**src/rtl/ring_pkg.sv**
```systemverilog
// Shared types and constants for the ring counter monitor.
package ring_pkg;

    localparam int DEFAULT_WIDTH = 4;
    localparam int DEFAULT_REV_W = 8;

    typedef enum logic [1:0] {
        ST_UNLOCKED = 2'd0,
        ST_ACQUIRE  = 2'd1,
        ST_LOCKED   = 2'd2,
        ST_ERROR    = 2'd3
    } ring_state_e;

    localparam logic [1:0] ERR_NONE       = 2'b00;
    localparam logic [1:0] ERR_NOT_ONEHOT = 2'b01;
    localparam logic [1:0] ERR_WRONG_ROT  = 2'b10;

endpackage

```
**src/rtl/onehot_enc.sv**
```systemverilog
// One-hot check and binary encode of a ring sample.
// Latency 0 (combinational); no flow control.
module onehot_enc #(
    parameter int WIDTH = 4,
    parameter int IDX_W = 2
) (
    input  logic [WIDTH-1:0] q,
    output logic             onehot,
    output logic [IDX_W-1:0] idx
);

    logic w_seen;
    logic w_multi;

    always_comb begin
        w_seen  = 1'b0;
        w_multi = 1'b0;
        idx     = '0;
        for (int i = 0; i < WIDTH; i++) begin
            if (q[i]) begin
                if (w_seen) begin
                    w_multi = 1'b1;
                end
                w_seen = 1'b1;
                idx    = IDX_W'(i);
            end
        end
        onehot = w_seen & ~w_multi;
    end

endmodule

```
**src/rtl/ring_monitor.sv**
```systemverilog
// Watches a one-hot ring counter: locks onto correct rotation, counts revolutions, flags errors.
// Latency 1 cycle from q_in to all outputs; no backpressure, one sample per clock.
module ring_monitor
    import ring_pkg::*;
#(
    parameter int WIDTH = DEFAULT_WIDTH,
    parameter int REV_W = DEFAULT_REV_W,
    localparam int IDX_W = (WIDTH > 1) ? $clog2(WIDTH) : 1
) (
    input  logic             clk,
    input  logic             clr_n,
    input  logic [WIDTH-1:0] q_in,
    input  logic             ring_clr,
    input  logic             err_clr,
    output logic [IDX_W-1:0] idx,
    output logic             idx_valid,
    output logic             locked,
    output logic             rev_tick,
    output logic [REV_W-1:0] rev_count,
    output logic             err,
    output logic [1:0]       err_code
);

    ring_state_e      r_state;
    ring_state_e      w_state_nxt;
    logic [WIDTH-1:0] r_prev;
    logic [IDX_W-1:0] r_idx;
    logic             r_idx_valid;
    logic             r_rev_tick;
    logic [REV_W-1:0] r_rev_count;
    logic             r_err;
    logic [1:0]       r_err_code;

    logic             w_onehot;
    logic [IDX_W-1:0] w_enc_idx;
    logic [WIDTH-1:0] w_rotl;
    logic             w_succ;
    logic             w_in_lock;
    logic             w_bad_lock;
    logic             w_wrap;

    onehot_enc #(
        .WIDTH (WIDTH),
        .IDX_W (IDX_W)
    ) u_enc (
        .q      (q_in),
        .onehot (w_onehot),
        .idx    (w_enc_idx)
    );

    assign w_rotl     = {r_prev[WIDTH-2:0], r_prev[WIDTH-1]};
    assign w_succ     = w_onehot && (q_in == w_rotl);
    // ring_clr pre-empts both error detection and revolution counting on its edge.
    assign w_in_lock  = (r_state == ST_LOCKED) && !ring_clr;
    assign w_bad_lock = w_in_lock && !w_succ;
    assign w_wrap     = w_in_lock && w_succ && r_prev[WIDTH-1];

    always_comb begin
        w_state_nxt = r_state;
        case (r_state)
            ST_UNLOCKED: begin
                if (w_onehot) w_state_nxt = ST_ACQUIRE;
            end
            ST_ACQUIRE: begin
                if (!w_onehot)  w_state_nxt = ST_UNLOCKED;
                else if (w_succ) w_state_nxt = ST_LOCKED;
            end
            ST_LOCKED: begin
                if (!w_succ) w_state_nxt = ST_ERROR;
            end
            ST_ERROR: begin
                if (err_clr) w_state_nxt = ST_UNLOCKED;
            end
            default: w_state_nxt = ST_UNLOCKED;
        endcase
        if (ring_clr) begin
            w_state_nxt = ST_UNLOCKED;
        end
    end

    always_ff @(posedge clk or negedge clr_n) begin
        if (!clr_n) begin
            r_state     <= ST_UNLOCKED;
            r_prev      <= '0;
            r_idx       <= '0;
            r_idx_valid <= 1'b0;
            r_rev_tick  <= 1'b0;
            r_rev_count <= '0;
            r_err       <= 1'b0;
            r_err_code  <= ERR_NONE;
        end else begin
            r_state     <= w_state_nxt;
            r_prev      <= q_in;
            r_idx_valid <= w_onehot;
            if (w_onehot) begin
                r_idx <= w_enc_idx;
            end
            r_rev_tick <= w_wrap;
            if (w_wrap && (r_rev_count != {REV_W{1'b1}})) begin
                r_rev_count <= r_rev_count + REV_W'(1);
            end
            // A bad sample can only be seen from LOCKED, so the code latches once per episode.
            if (w_bad_lock) begin
                r_err      <= 1'b1;
                r_err_code <= w_onehot ? ERR_WRONG_ROT : ERR_NOT_ONEHOT;
            end else if (err_clr) begin
                r_err      <= 1'b0;
                r_err_code <= ERR_NONE;
            end
        end
    end

    assign idx       = r_idx;
    assign idx_valid = r_idx_valid;
    assign locked    = (r_state == ST_LOCKED);
    assign rev_tick  = r_rev_tick;
    assign rev_count = r_rev_count;
    assign err       = r_err;
    assign err_code  = r_err_code;

endmodule

```
**config.mk**
```make
export PLATFORM = asap7
export DESIGN_NAME = ring_monitor
export DESIGN_NICKNAME = d
export VERILOG_FILES = /design/src/rtl/ring_pkg.sv /design/src/rtl/onehot_enc.sv /design/src/rtl/ring_monitor.sv
export SDC_FILE = /design/constraint.sdc
export NUM_CORES = 1
export LEC_CHECK = 0
export ABC_AREA = 1
export BUFFER_PORTS_ARGS = -buffer_cell BUFx4_ASAP7_75t_R
export CORE_MARGIN = 0.75
export CORE_UTILIZATION = 63
export CORNER = TC
export CTS_BUF_LIST = BUFx8_ASAP7_75t_R
export DETAILED_ROUTE_END_ITERATION = 12
export HOLD_SLACK_MARGIN = 3.0
export PLACE_DENSITY = 0.95
export SLEW_MARGIN = 15
export SYNTH_ARGS = -nofsm -noshare
export SYNTH_HDL_FRONTEND = slang
export SYNTH_SLANG_ARGS = --single-unit
export TNS_END_PERCENT = 50
```
**constraint.sdc**
```tcl
# times in ps, capacitances in fF
create_clock -name clk -period 725 [get_ports clk]
set_input_delay 72.5 -clock clk [delete_from_list [all_inputs] [get_ports clk]]
set_output_delay 72.5 -clock clk [all_outputs]
set_load 5 [all_outputs]
```
# Word-level counts from Yosys, hierarchy flattened
# Index checks and enable logic that the tools add are counted.
# word_totals
regBits	21
input_bits	8
out_inout_bits	16
# op_classes
addsub	1
n_eq_ne	9
n_mux	24
bitwise_logic	2
n_reduce_logical	11
# op_table
operator	n
2-to-1 mux 2 bit	10
2-to-1 mux 1 bit	13
!= test 3 bit, second input constant	3
adder 8 x 1 -> 8 bit, second input constant	1
!= test 8 bit, second input constant	1
one-hot mux 2 bit (4 select lines)	1
logical AND 1 bit	6
equality test 2 bit, second input constant	2
equality test 4 bit	1
!= test 4 bit, second input constant	1
AND reduction 4 bit	1
equality test 2 x 1 -> 1 bit, second input constant	1
zero test 1 bit	2
zero test 2 bit	1
nonzero test 2 bit	1
bitwise AND 1 bit	1
NOT 1 bit	1

# Logic depth before layout (Yosys ltp)
# logic_depth
ltp_word	14
depth_mapped	8
ltp_nobuf	8

# Hierarchy
# A second synthesis with hierarchy kept.
# hier_totals
cells_unflattened	130
area_unflattened_um2	19.391
# modules_own_cells
module	n_inst	cells_per_inst	area_each_um2	seq_area_each_um2
ring_monitor	1	121	18.429	7.961
onehot_enc	1	9	0.962	0.000

# Least setup slack after synthesis
# Ideal clock, no wire load.
# synth_timing
path_kind	register to register
start	register r_prev[3]
end	register r_rev_count[6] (netlist: rev_count[6])
setup_time_ps	25.1
arrival_time_ps	250.7
required_ps	699.9
setup_slack_ps	449.2
path_stages_with_launch	8
n_path_buf	0
cell_sequence	DFFASRHQNx1 XNOR2x2 NOR2x1 NAND2x1 NOR2x1 NAND3x1 OAI21x1 NAND2x1
# synth_between
elab_chain_len	5
# synth_rtl
item	line_no	rtl
from (decl)	ring_monitor.sv:26	logic [WIDTH-1:0] r_prev;
from (signal assigned)	ring_monitor.sv:93	r_prev <= q_in;
equality test 4 bit	ring_monitor.sv:52	assign w_succ = w_onehot && (q_in == w_rotl);
logical AND 1 bit	ring_monitor.sv:52	
logical AND 1 bit	ring_monitor.sv:56	assign w_wrap = w_in_lock && w_succ && r_prev[WIDTH-1];
logical AND 1 bit (*)	ring_monitor.sv:56	
logical AND 1 bit (*)	ring_monitor.sv:99	if (w_wrap && (r_rev_count != {REV_W{1'b1}})) begin
to (signal assigned)	ring_monitor.sv:100	r_rev_count <= r_rev_count + REV_W'(1);
to (decl)	ring_monitor.sv:30	logic [REV_W-1:0] r_rev_count;
# Mark *: on every way between the ends. The rest lies on a longest branch, timed or not.
# A chain may end at the register's enable or synchronous reset.

# Final worst setup path
# layout_timing
start	register r_rev_count[0] (netlist: rev_count[0])
end	register r_rev_count[6] (netlist: rev_count[6])
# layout_between
elab_chain_len	2
elab_cells_between_ends	3
classes_between	1 x add/sub; 1 x eq/ne; 1 x reduce/logical
# layout_rtl
item
parallel branches: the longest is 2 deep, another holds adder 8 x 1 -> 8 bit
# Several ways; the timed one is not identified.

==> impl_metrics.py <==
metrics = {
    "outcome": {
        "outcome": "completed",
    },
    "final_layout": {
        "final_cell_mix": "INVx1 (23), BUFx4 (23), DFFASRHQNx1 (21), TIEHIx1 (21), NAND2x1 (16)",
        "nNetsFinal": 191,
        "n_fill_cell": 132,
        "area_growth_pct": 24.7,
        "antennaDiodeCount": 0,
        "fin_util_pct": 82.6,
        "layout-drive-gt1-share_pct": 28.0,
        "final_cells": 222,
    },
    "floorplanning": {
        "die_h_um": 7.15,
        "dieArea_um2": 51.1,
        "initial_core_util_pct": 66.3,
        "top_level_ports": 24,
        "dieWidth_um": 7.15,
        "row_count": 20,
        "core-area_um2": 30.3,
    },
    "clocking": {
        "clockBufferDepth": 2,
        "cts_max_level": 1,
        "hold_buffers": 0,
        "cts_resized": 0,
        "clkSlewWorstSetupHoldPaths_ps": 16,
        "cts_root_buf": "BUFx8",
        "cts_made_buffers": 3,
        "cts_sinks": 21,
        "cts_setup_buffers": 0,
        "cts_tree": "done",
        "clock_latency_ps": 45,
    },
    "sta": {
        "tns_ps": 0,
        "period_share_pct": 40.7,
        "rsz0062_at_grt": "no",
        "fin_worst_skew_ps": 1.68,
        "slew_headroom_pct": 70.9,
        "setup_viol_count_final": 0,
        "final_hold_viol_count": 0,
        "finalCriticalPeriod_ps": 295,
        "max_freq_mhz": 3390,
        "tightest_slew_ps": 93.1,
        "drv_slew": 0,
    },
    "detailed_routing": {
        "avgRoutedWirePerCell_um": 1.47,
        "drt_iter0_drc": 20,
        "m3_wirelength_um": 180,
        "routedLengthm2_um": 112,
        "dr.pass1.iters": 2,
        "routed-via-count": 1259,
        "antenna_left": 0,
        "wl_m4_um": 24,
        "avgViaCountPerCell": 5.67,
        "route.detailed.drc": 0,
        "wirelength_um": 326,
    },
    "synthesis": {
        "synth_cells": 135,
        "yosysTopAreaCell": "DFFASRHQNx1",
        "ys_seq_area_share_pct": 39.6,
        "ys_ff_latch": 21,
        "yosys_warnings": 1,
        "yosysUniqueCellTypes": 21,
        "synth_area_um2": 20.1,
        "yosys-top-cells-area": "DFFASRHQNx1 (40%), XOR2x2 (9.6%), NAND3x1 (8.0%)",
        "postSynthAreaPerCell_um2": 0.149,
        "yosysTopAreaCellShare_pct": 39.6,
    },
    "critical_path": {
        "critPathLaunch": "rev_count[0]",
        "path_max_fanout": 8,
        "crit_arrival_ps": 335,
        "r2r_start": "rev_count[0]",
        "max_stage_delay_ps": 81,
        "r2r_slack_ps": 430,
        "crit_path_end_kind": "flip-flop",
        "critPathRequiredTime_ps": 765,
        "critPathCapture": "rev_count[6]",
        "cpMaxStageDelayCell": "DFFASRHQNx1",
        "worst-setup-path-type": "flip-flop to flip-flop",
        "reg2regPathDepth": 7,
        "crit_chain": "NOR2x2 > NAND3x1 > NOR3x2 > NAND3x2 > INVx2 > OAI21x1 > NAND2x1",
        "start_kind": "flip-flop",
        "timing.rr.end": "rev_count[6]",
    },
    "global_route": {
        "grt_pass1_wl_um": 550,
        "overflow": 0,
        "grt_pass1_vias": 1264,
        "grt_start_max_net_pins": 22,
        "gr-usage-all-layers_pct": 8.48,
    },
    "job": {
        "cap_violations": 0,
    },
    "placed_design": {
        "hpwl_um": 262,
        "post-place-cells": 218,
        "place.gp.congestion": 0.483,
        "numPortBuffers": 23,
    },
    "power": {
        "cellLeakagePower_nw": 18.0,
        "ir_drop_mv": 4.42,
        "powerDensity_nw_per_um2": 3780,
        "finalPower_mw": 0.0947,
    },
    "min_path": {
        "min_path_type": "input port to asynchronous set/reset pin",
    },
}
[power by group]
part           switching [mW]  leakage (nW)  internal (mW)
clock network          0.0106         0.742         0.0144
logic                  0.0218          13.9         0.0139
registers             0.00419          3.34         0.0298
[logic make-up (layout without fill, tap and decap cells)]
group | Yosys count | count (layout) | share of synthesized area, %
simple gates | 51 | 51 | 30.0
buf+inv | 25 | 52 | 5.66
compound gates | 23 | 23 | 13.3
flops | 21 | 21 | 39.6
xor+xnor | 14 | 14 | 11.2
other cells | 1 | 21 | 0.218
[flip-flops by register name, summed over array words and instances, names as in the netlist]
signal     flops
rev_count      8
r_prev         4
err_code       2
idx            2
r_state        2
err            1
idx_valid      1
rev_tick       1
[Yosys cell counts]
master	n
AND2x2	1
AND3x1	2
AO21x1	3
AOI21x1	5
AOI22x1	1
DFFASRHQNx1	21
INVx1	22
INVx2	3
NAND2x1	16
NAND2x2	2
NAND3x1	10
NAND3x2	2
NOR2x1	14
NOR2x2	2
NOR3x2	1
OAI21x1	12
OAI22x1	2
OR3x1	1
TIEHIx1	1
XNOR2x2	2
XOR2x2	12
[worst max-delay path, delay by kind of cell, from the launching register on]
kind            cells  cell delay (ps)
compound gates      1               24
buf+inv             1               36
flops               1               81
simple gates        5              146
[layer usage]
layer  share of wire [%]  global-route usage [%]
M7                     0                       0
M6                     0                       0
M5                   2.5                    2.76
M4                   7.4                    1.58
M3                    55                    19.1
M2                    34                    17.7
[layout make-up]
cell class | count | area [um2] | area share [%]
tap | 40 | 1.17 | 4.65
multi-input combinational | 88 | 11.0 | 43.7
timing repair buffer | 23 | 2.35 | 9.37
tie | 21 | 0.919 | 3.66
inverter | 25 | 1.14 | 4.54
clock buffer | 3 | 0.525 | 2.09
sequential | 21 | 7.96 | 31.8
clock inverter | 1 | 0.0437 | 0.175
[worst min-delay path by stage]
stage / startpoint / to
after floorplan: clr_n / err
after global placement: rev_count[7] / rev_count[7]
after detailed placement: rev_count[7] / rev_count[7]
after CTS: clr_n / r_state[0]
after global routing: clr_n / idx[1]
final: clr_n / r_state[1]
[stage by stage]
step,worst slack (ps),instance area (um2),hold slack [ps]
after floorplan,449,21.0,51.3
after global placement,415,24.5,55.5
after detailed placement,413,24.5,56.7
after CTS,433,25.1,34.7
after global routing,421,25.1,33.4
final,430,25.1,33.7
No activity file was read; power rests on OpenSTA's default activity.
